$ cat src/rtl/rx_burst_pkg.sv
// Shared definitions for the rx_burst receiver: FSM encoding, default
// parameter values and the word-index width.
package rx_burst_pkg;

    // Default data word width
    localparam int DEFAULT_DATA_W    = 32;
    // Default number of words in one burst
    localparam int DEFAULT_BURST_LEN = 7;
    // Default FIFO depth
    localparam int DEFAULT_DEPTH     = 8;
    // Word index width; covers the largest allowed burst length
    localparam int IDX_W             = 8;

    typedef enum logic [1:0] {
        IDLE = 2'd0,
        RECV = 2'd1,
        DONE = 2'd2
    } rx_state_t;

    // Value the word at position idx must carry: idx+1, zero-extended
    function automatic logic [31:0] expected_word(input logic [IDX_W-1:0] idx);
        return {{(32-IDX_W){1'b0}}, idx} + 32'd1;
    endfunction

endpackage

$ cat src/rtl/rx_fifo.sv
// Parameterised synchronous FIFO. Read data is the head entry, presented
// combinationally; a pushed word becomes visible the cycle after the push.
module rx_fifo #(
    parameter int DATA_W = 32,
    parameter int DEPTH  = 8
) (
    input  logic                       clk,
    input  logic                       rst,
    input  logic                       push,
    input  logic [DATA_W-1:0]          din,
    input  logic                       pop,
    output logic [DATA_W-1:0]          dout,
    output logic                       full,
    output logic                       empty,
    output logic [$clog2(DEPTH):0]     count
);

    localparam int AW = $clog2(DEPTH);

    logic [DATA_W-1:0] mem_r [DEPTH];
    logic [AW-1:0]     wr_ptr_r;
    logic [AW-1:0]     rd_ptr_r;
    logic [AW:0]       count_r;
    logic              push_ok_s;
    logic              pop_ok_s;

    // Guard against overflow/underflow even if the caller misbehaves
    assign push_ok_s = push && !full;
    assign pop_ok_s  = pop && !empty;

    // Storage write; contents need no reset since count gates visibility
    always_ff @(posedge clk) begin
        if (push_ok_s) begin
            mem_r[wr_ptr_r] <= din;
        end
    end

    // Pointer and occupancy bookkeeping; pointers wrap naturally
    always_ff @(posedge clk) begin
        if (rst) begin
            wr_ptr_r <= {AW{1'b0}};
            rd_ptr_r <= {AW{1'b0}};
            count_r  <= {(AW+1){1'b0}};
        end else begin
            if (push_ok_s) begin
                wr_ptr_r <= wr_ptr_r + AW'(1);
            end
            if (pop_ok_s) begin
                rd_ptr_r <= rd_ptr_r + AW'(1);
            end
            case ({push_ok_s, pop_ok_s})
                2'b10:   count_r <= count_r + (AW+1)'(1);
                2'b01:   count_r <= count_r - (AW+1)'(1);
                default: count_r <= count_r;
            endcase
        end
    end

    assign dout  = mem_r[rd_ptr_r];
    assign full  = (count_r == (AW+1)'(DEPTH));
    assign empty = (count_r == {(AW+1){1'b0}});
    assign count = count_r;

endmodule

$ cat src/rtl/rx_burst.sv
// Burst receiver: accepts fixed-length bursts, checks each word against
// its position in the burst, keeps per-burst statistics and replays the
// accepted words through a FIFO on a downstream valid/ready port.
module rx_burst
    import rx_burst_pkg::*;
#(
    parameter int DATA_W    = DEFAULT_DATA_W,
    parameter int DEPTH     = DEFAULT_DEPTH,
    parameter int BURST_LEN = DEFAULT_BURST_LEN
) (
    input  logic              clk,
    input  logic              rst,
    input  logic [DATA_W-1:0] data,
    input  logic              valid,
    output logic              ready,
    output logic [DATA_W-1:0] out_data,
    output logic              out_valid,
    input  logic              out_ready,
    output logic              burst_done,
    output logic              seq_err,
    output logic [15:0]       burst_cnt,
    output logic [DATA_W-1:0] sum
);

    localparam int CW = $clog2(DEPTH) + 1;

    rx_state_t         state_r;
    logic [IDX_W-1:0]  idx_r;
    logic [DATA_W-1:0] acc_r;
    logic [DATA_W-1:0] sum_r;
    logic [15:0]       burst_cnt_r;
    logic              seq_err_r;
    logic              burst_done_r;

    logic              in_xfer_s;
    logic              pop_s;
    logic              last_word_s;
    logic              word_bad_s;
    logic              fifo_full_s;
    logic              fifo_empty_s;
    logic [CW-1:0]     fifo_count_s;
    logic [31:0]       exp_word_s;

    // ready depends only on reset, occupancy and state, never on valid
    assign ready       = !rst && !fifo_full_s && (state_r != DONE);
    assign in_xfer_s   = valid && ready;
    assign out_valid   = (fifo_count_s != {CW{1'b0}});
    assign pop_s       = out_ready && !fifo_empty_s;
    assign last_word_s = (state_r == RECV) && (idx_r == IDX_W'(BURST_LEN - 1));
    // Expected value comes from the index, so one bad word cannot cascade
    assign exp_word_s  = expected_word(idx_r);
    assign word_bad_s  = (data != DATA_W'(exp_word_s));

    rx_fifo #(
        .DATA_W (DATA_W),
        .DEPTH  (DEPTH)
    ) u_fifo (
        .clk   (clk),
        .rst   (rst),
        .push  (in_xfer_s),
        .din   (data),
        .pop   (pop_s),
        .dout  (out_data),
        .full  (fifo_full_s),
        .empty (fifo_empty_s),
        .count (fifo_count_s)
    );

    // Burst FSM, sequence checker and statistics
    always_ff @(posedge clk) begin
        if (rst) begin
            state_r      <= IDLE;
            idx_r        <= {IDX_W{1'b0}};
            acc_r        <= {DATA_W{1'b0}};
            sum_r        <= {DATA_W{1'b0}};
            burst_cnt_r  <= 16'd0;
            seq_err_r    <= 1'b0;
            burst_done_r <= 1'b0;
        end else begin
            burst_done_r <= 1'b0;
            if (in_xfer_s && word_bad_s) begin
                seq_err_r <= 1'b1;
            end
            case (state_r)
                IDLE: begin
                    if (in_xfer_s) begin
                        state_r <= RECV;
                        idx_r   <= IDX_W'(1);
                        acc_r   <= acc_r + data;
                    end
                end
                RECV: begin
                    if (in_xfer_s) begin
                        if (last_word_s) begin
                            state_r      <= DONE;
                            idx_r        <= {IDX_W{1'b0}};
                            sum_r        <= acc_r + data;
                            acc_r        <= {DATA_W{1'b0}};
                            burst_cnt_r  <= burst_cnt_r + 16'd1;
                            burst_done_r <= 1'b1;
                        end else begin
                            idx_r <= idx_r + IDX_W'(1);
                            acc_r <= acc_r + data;
                        end
                    end
                end
                DONE: begin
                    state_r <= IDLE;
                end
                default: begin
                    state_r <= IDLE;
                end
            endcase
        end
    end

    assign burst_done = burst_done_r;
    assign seq_err    = seq_err_r;
    assign burst_cnt  = burst_cnt_r;
    assign sum        = sum_r;

endmodule

$ cat config.mk
export PLATFORM = ihp-sg13g2
export DESIGN_NAME = rx_burst
export DESIGN_NICKNAME = d
export VERILOG_FILES = /design/src/rtl/rx_burst_pkg.sv /design/src/rtl/rx_fifo.sv /design/src/rtl/rx_burst.sv
export SDC_FILE = /design/constraint.sdc
export NUM_CORES = 1
export LEC_CHECK = 0
export ABC_AREA = 1
export BUFFER_PORTS_ARGS = -buffer_cell sg13g2_buf_2
export CELL_PAD_IN_SITES_DETAIL_PLACEMENT = 0
export CELL_PAD_IN_SITES_GLOBAL_PLACEMENT = 2
export CORE_MARGIN = 24
export CORE_UTILIZATION = 41
export DETAILED_ROUTE_END_ITERATION = 8
export PLACE_DENSITY = 0.91
export SYNTH_ARGS = -nofsm -noshare
export SYNTH_HDL_FRONTEND = slang
export SYNTH_HIERARCHICAL = 1
export SYNTH_SLANG_ARGS = --single-unit
$ cat constraint.sdc
create_clock -name clk -period 3.11 [get_ports clk]
set_input_delay 0 -clock clk [delete_from_list [all_inputs] [get_ports clk]]
set_output_delay 0 -clock clk [all_outputs]
set_load 0.01 [all_outputs]
==> impl_metrics.csv, run 1 <==
group,metric,value,unit
detailed_routing,drc,0,
clocking,postCtsSetupRepairBufs,0,
synthesis,seq_area_frac_synth,0.5123,
critical_path,critPathArrivalTime,2810,ps
synthesis,ys_types,40,
synthesis,ys_warn_count,4,
critical_path,reg2reg_depth,37,
hold_path,hp-start,"out_ready",
detailed_routing,drtAntennaViolNets,0,
detailed_routing,post_drt_wl_per_cell,23.41,microns
place,portBuffers,119,
detailed_routing,drtPass1Iterations,4,
clocking,clock_sinks,361,
hold_path,holdPathEnd,"u_fifo/count[1]",
critical_path,crit_required,3260,ps
synthesis,synth-seq-cells,361,
floorplanning,die_h,338.2,microns
timing,clock_skew,5.909,ps
clocking,path_clk_slew,20,ps
job,maxCapViolations,0,
timing,grt_setup_unrepaired,"false",
clocking,post_cts_resized,0,
synthesis,synthSimpleGateAreaFrac,0.1872,
outcome,status,"completed",
timing,drv_slew,0,
place,placedCellCount,2764,
cells_and_area,final-seq-area,0.01769,sq mm
floorplanning,tapCellCount,0,
timing,setup_viol,0,
critical_path,r2r_slack,450,ps
synthesis,yosys.area_share.xor_xnor,0.01724,
synthesis,synth_compound_gate_area_share,0.1798,
clocking,insertion_delay,280,ps
pwr,ir_drop,0.004795,V
floorplanning,initial_core_util,0.4145,
floorplanning,die_area,0.1144,sq mm
cells_and_area,fillers,4936,
grt,grt_max_degree,9,
grt,grt_usage,0.07667,
cells_and_area,nets,2891,
cells_and_area,multi_input_area,0.01326,sq mm
cells_and_area,fin_cells,2857,
timing,tightest_slew,683.3,ps
critical_path,worstReg2RegEnd,"burst_cnt[15]",
hold_path,hold_path_class,"input port to register",
critical_path,cpPeakStageDelay,300,ps
timing,clock.fmax,375.7,MHz
floorplanning,ios,120,
synthesis,synthMuxAreaShare,0,
critical_path,crit_type,"register to register",
timing,tns,0,ps
timing,drv_fanout,0,
place,globalplace.congestion,0.4898,
clocking,clockBufferDepth,3,
timing,timing_hold_violations_final,0,
grt,grt_pass1_wl,103700,microns
timing,layout_worst_path_cycle_share,0.8558,
critical_path,critPathSlowestCell,"dfrbpq_1",
critical_path,r2r_start,"u_fifo/count[0]",
floorplanning,die_w,338.2,microns
clocking,cts_tree,"done",
cells_and_area,area_growth_syn_to_layout,17.75,%
synthesis,synth_area,0.03452,sq mm
grt,grt_overflow_total,0,
critical_path,crit_top_cell,"inv_4",
clocking,cts_made_buffers,55,
detailed_routing,vias_per_cell,5.368,
synthesis,syn_area_per_cell,15.45,sq um
pwr,p_leak,2865,nW
pwr,power_density,349.1,mW/mm^2
pwr,total_power,14.19,mW
floorplanning,rows,76,
detailed_routing,routed_wl,66890,microns
timing,slew_headroom,0.7275,
critical_path,cp-end-kind,"register",
clocking,htreeDepth,3,
grt,grt_pass1_vias,15690,
cells_and_area,antenna_cells,0,
critical_path,start_kind,"register",
grt,antenna_found_initial,0,
cells_and_area,drive_above_1_share,0.1057,
place,dp_hpwl,52150,microns
floorplanning,core,0.08329,sq mm
timing,min_period,2662,ps
synthesis,synth_top_flop_cell,"dfrbpq_1",
timing,setup_slack,448.5,ps
place,place_worst_setup_slack,517.8,ps
synthesis,synthCells,2235,
hold_path,hold_depth,6,
detailed_routing,drtIter0Drc,654,
clocking,clock-root-buffer,"buf_16",
synthesis,synth_comb_area_leader,"simple AND/OR/NAND/NOR gates",
detailed_routing,vias,15340,
critical_path,worst-path-max-fanout,6,
[sequential cells by signal, summed over array words and instances (netlist names), named ones only]
register / flops
u_fifo/count: 4
burst_cnt: 16
state_r: 2
burst_done: 1
seq_err: 1
u_fifo/rd_ptr_r: 3
idx_r: 8
sum: 32
u_fifo/mem_r: 256
acc_r: 32
u_fifo/wr_ptr_r: 3
[critical path: cells and delay by family, from the launching register on]
family | cells | cell delay, ps
simple gates | 19 | 1510
buf+inv | 16 | 590
flops | 1 | 300
compound gates | 2 | 150
[cell families after synthesis]
| group | count (synthesis) |
|---|---|
| buffers and inverters | 382 |
| flip-flops | 361 |
| AND/OR/NAND/NOR | 789 |
| AO/OA/AOI/OAI | 660 |
| XOR/XNOR | 41 |
| other | 2 |
[final cells by class]
| cell class | count | area share |
|---|---|---|
| Tie cell | 361 | 0.06446 |
| Sequential cell | 361 | 0.4351 |
| Inverter | 248 | 0.03580 |
| Clock inverter | 1 | 0.0001339 |
| Clock buffer | 58 | 0.06472 |
| Timing Repair Buffer | 338 | 0.07352 |
| Multi-Input combinational cell | 1490 | 0.3263 |
[Yosys cell counts, types with 2 or more instances]
cell type	count	share of area
a21o_1	37	0.014
nor2b_1	68	0.018
inv_4	16	0.0050
buf_16	14	0.018
nand2_2	79	0.025
nor3_2	3	0.0014
nor3_1	24	0.0063
nand4_1	5	0.0016
o21ai_1	365	0.096
nor2_1	165	0.035
inv_1	228	0.036
nand2b_2	3	0.0013
nor4_1	3	0.00095
nand3_1	19	0.0050
inv_2	3	0.00063
nor2_2	9	0.0028
buf_2	15	0.0039
tiehi	2	0.00042
nand2_1	353	0.074
nand3b_1	2	0.00074
a21oi_2	2	0.00084
buf_8	26	0.018
nand2b_1	35	0.0092
and2_1	8	0.0021
buf_1	59	0.012
a22oi_1	38	0.012
buf_4	18	0.0076
xor2_1	21	0.0088
xnor2_1	20	0.0084
dfrbpq_1	361	0.51
or2_1	9	0.0024
a21oi_1	217	0.057
[per-layer routing]
| layer | routed length (microns) | global-route usage | part of all wire |
|---|---|---|---|
| Metal5 | 0 | 0 | 0 |
| Metal4 | 998 | 0.0008223 | 0.015 |
| Metal3 | 31020 | 0.1307 | 0.46 |
| Metal2 | 34870 | 0.1797 | 0.52 |
[placed cells by master, fill, tap and decap left out, types with 5 or more instances in the layout]
cell	instances
nand2_1	353
a22oi_1	38
dfrbpq_1	361
inv_1	229
a21o_1	37
buf_1	179
o21ai_1	365
nor3_1	24
nor2_1	165
dlygate4sd3_1	34
inv_4	16
a21oi_1	217
nand2_2	79
nand4_1	5
xnor2_1	20
tiehi	361
and2_1	8
nor2b_1	68
nand2b_1	35
buf_2	125
or2_1	9
buf_16	58
nor2_2	9
xor2_1	21
nand3_1	19
[through the flow]
step	utilization	area (sq um)	hold WS, ps
6_report	0.4880	40650	122.3
3_3_place_gp	0.4497	37460	185.9
5_1_grt	0.4880	40650	124.6
3_5_place_dp	0.4497	37460	204.8
4_1_cts	0.4880	40650	71.24
2_1_floorplan	-	37130	99.33
[report_power, final]
part / switching, mW / internal (mW)
clock network: 1.41 / 2.71
logic: 1.47 / 1.01
registers: 0.314 / 7.27
total: 3.20 / 11.0
[worst max path at each step]
stage                    startpoint             to  slack, ps  cells after the start
CTS                 u_fifo/count[0]  burst_cnt[15]        440                     37
global placement    u_fifo/count[0]  burst_cnt[15]        540                     37
global route        u_fifo/count[0]  burst_cnt[15]        180                     37
detailed placement  u_fifo/count[0]  burst_cnt[15]        520                     37
finish              u_fifo/count[0]  burst_cnt[15]        450                     37
floorplan           u_fifo/count[0]  burst_cnt[15]        650                     37
[what timing repair did]
item                                   in CTS  in global routing
hold buffers                               34                  0
setup endpoints to repair                   0                  0
endpoints found under the hold margin     105                  0
Power figures use the tool's default switching activity.
==> run 2, diff against run 1 <==
--- a/config.mk
+++ b/config.mk
@@ -6,13 +6,13 @@
 export NUM_CORES = 1
 export LEC_CHECK = 0
 export ABC_AREA = 1
-export BUFFER_PORTS_ARGS = -buffer_cell sg13g2_buf_2
 export CELL_PAD_IN_SITES_DETAIL_PLACEMENT = 0
 export CELL_PAD_IN_SITES_GLOBAL_PLACEMENT = 2
 export CORE_MARGIN = 24
-export CORE_UTILIZATION = 41
+export CORE_UTILIZATION = 42
 export DETAILED_ROUTE_END_ITERATION = 8
-export PLACE_DENSITY = 0.91
+export DONT_BUFFER_PORTS = 1
+export PLACE_DENSITY = 0.9
 export SYNTH_ARGS = -nofsm -noshare
 export SYNTH_HDL_FRONTEND = slang
 export SYNTH_HIERARCHICAL = 1
==> impl_metrics.csv, run 2 (synthesized netlist as in run 1, its figures left out) <==
group,metric,value,unit
clocking,postCtsSetupRepairBufs,0,
timing,tightest_slew,565.8,ps
floorplanning,initial_core_util,0.4249,
cells_and_area,largest_reg_flops,256,
timing,setup_slack,339.0,ps
timing,drv_fanout,0,
timing,setup_viol,0,
floorplanning,die_h,334.7,microns
critical_path,crit_type,"register to register",
cells_and_area,multi_input_area,0.01326,sq mm
clocking,cts_tree,"done",
critical_path,critPathTopFamily,"simple AND/OR/NAND/NOR gates",
cells_and_area,area_growth_syn_to_layout,14.74,%
detailed_routing,vias,14940,
critical_path,worst-path-max-fanout,6,
clocking,clockBufferDepth,3,
cells_and_area,nets,2773,
critical_path,crit_buf_inv,16,
detailed_routing,drc,0,
timing,min_period,2771,ps
critical_path,cpPeakStageDelay,310,ps
cells_and_area,top_register,"u_fifo/mem_r",
place,place_worst_setup_slack,344.0,ps
grt,grt_pass1_wl,103400,microns
timing,drv_slew,0,
detailed_routing,drtAntennaViolNets,0,
floorplanning,tapCellCount,0,
critical_path,critPathSlowestCell,"dfrbpq_1",
critical_path,critPathArrivalTime,2920,ps
pwr,power_density,351.0,mW/mm^2
cells_and_area,final-seq-area,0.01769,sq mm
cells_and_area,fin_util,0.4876,
pwr,p_leak,2789,nW
grt,grt_pass1_vias,15300,
clocking,clock-root-buffer,"buf_16",
grt,grt_overflow_total,0,
cells_and_area,layout_common_cells,"o21ai_1, dfrbpq_1, tiehi",
timing,slew_headroom,0.7743,
place,portBuffers,0,
place,dp_hpwl,51220,microns
timing,layout_worst_path_cycle_share,0.8910,
timing,clock.fmax,360.9,MHz
clocking,insertion_delay,280,ps
detailed_routing,drtPass1Iterations,4,
timing,grt_setup_unrepaired,"false",
cells_and_area,drive_above_1_share,0.06718,
clocking,htreeDepth,3,
floorplanning,core,0.08124,sq mm
critical_path,cp-end-kind,"register",
place,globalplace.congestion,0.4834,
grt,grt_max_degree,64,
outcome,status,"completed",
timing,clock_skew,8.012,ps
floorplanning,ios,120,
critical_path,crit_top_cell,"inv_4",
clocking,post_cts_resized,0,
detailed_routing,vias_per_cell,5.455,
job,maxCapViolations,0,
clocking,clock_sinks,361,
cells_and_area,fillers,4827,
detailed_routing,routed_wl,67370,microns
critical_path,start_kind,"register",
pwr,total_power,13.90,mW
critical_path,crit_required,3260,ps
clocking,cts_made_buffers,55,
detailed_routing,post_drt_wl_per_cell,24.60,microns
cells_and_area,antenna_cells,0,
cells_and_area,layout_commonest_cell,"o21ai_1",
floorplanning,rows,75,
clocking,path_clk_slew,20,ps
grt,grt_usage,0.07820,
timing,timing_hold_violations_final,0,
detailed_routing,drtIter0Drc,665,
floorplanning,die_area,0.1120,sq mm
hold_path,hold_path_class,"input port to register",
floorplanning,die_w,334.7,microns
pwr,ir_drop,0.01014,V
timing,tns,0,ps
grt,antenna_found_initial,2,
-- run 2: through the flow --
step	cells	hold WS (ps)	instance area (sq um)
after floorplan	2594	99.33	37130
after global placement	2634	107.4	36310
after detailed placement	2634	109.5	36310
after CTS	2729	3.844	39540
after global routing	2739	40.90	39610
final	2739	44.92	39610
-- run 2: worst paths after layout --
path / from / end / slack [ps] / depth (start not counted)
max: u_fifo/count[0] / burst_cnt[15] / 340 / 37
min: out_ready / u_fifo/count[1] / 40 / 5
max reg2reg: u_fifo/count[0] / burst_cnt[15] / 340 / 37
min reg2reg: u_fifo/mem_r[2][21] / u_fifo/mem_r[2][21] / 280 / 2
-- run 2: metal layers --
metal	wire (microns)	up-vias	global-route usage
Metal5	64	-	0
Metal4	1000	8	0.0002652
Metal3	30980	162	0.1330
Metal2	35330	6597	0.1843
Metal1	-	8174	-
-- run 2: power by group --
group	switching [mW]	total, mW	internal, mW
sequential	0.310	7.58	7.27
combinational	1.38	2.21	0.834
clock	1.40	4.11	2.71
-- run 2: layout make-up --
class	instances	share of cell area
flip-flops and latches	361	0.4465
multi-input cells	1490	0.3348
clock buffers	58	0.06642
tie cells	361	0.06614
repair buffers	220	0.04924
inverters	248	0.03674
clock inverters	1	0.0001374
-- run 2: repair_timing --
action	CTS	global route
hold buffers	36	0
endpoints found under the hold margin	335	0
endpoints found under the setup margin	0	0
-- run 2: worst reg2reg max path, delay by kind of cell, from the launching register on --
family / cells / stage delay, ps
AND/OR/NAND/NOR: 19 / 1610
buffers and inverters: 16 / 600
flip-flops: 1 / 310
AO/OA/AOI/OAI: 2 / 130
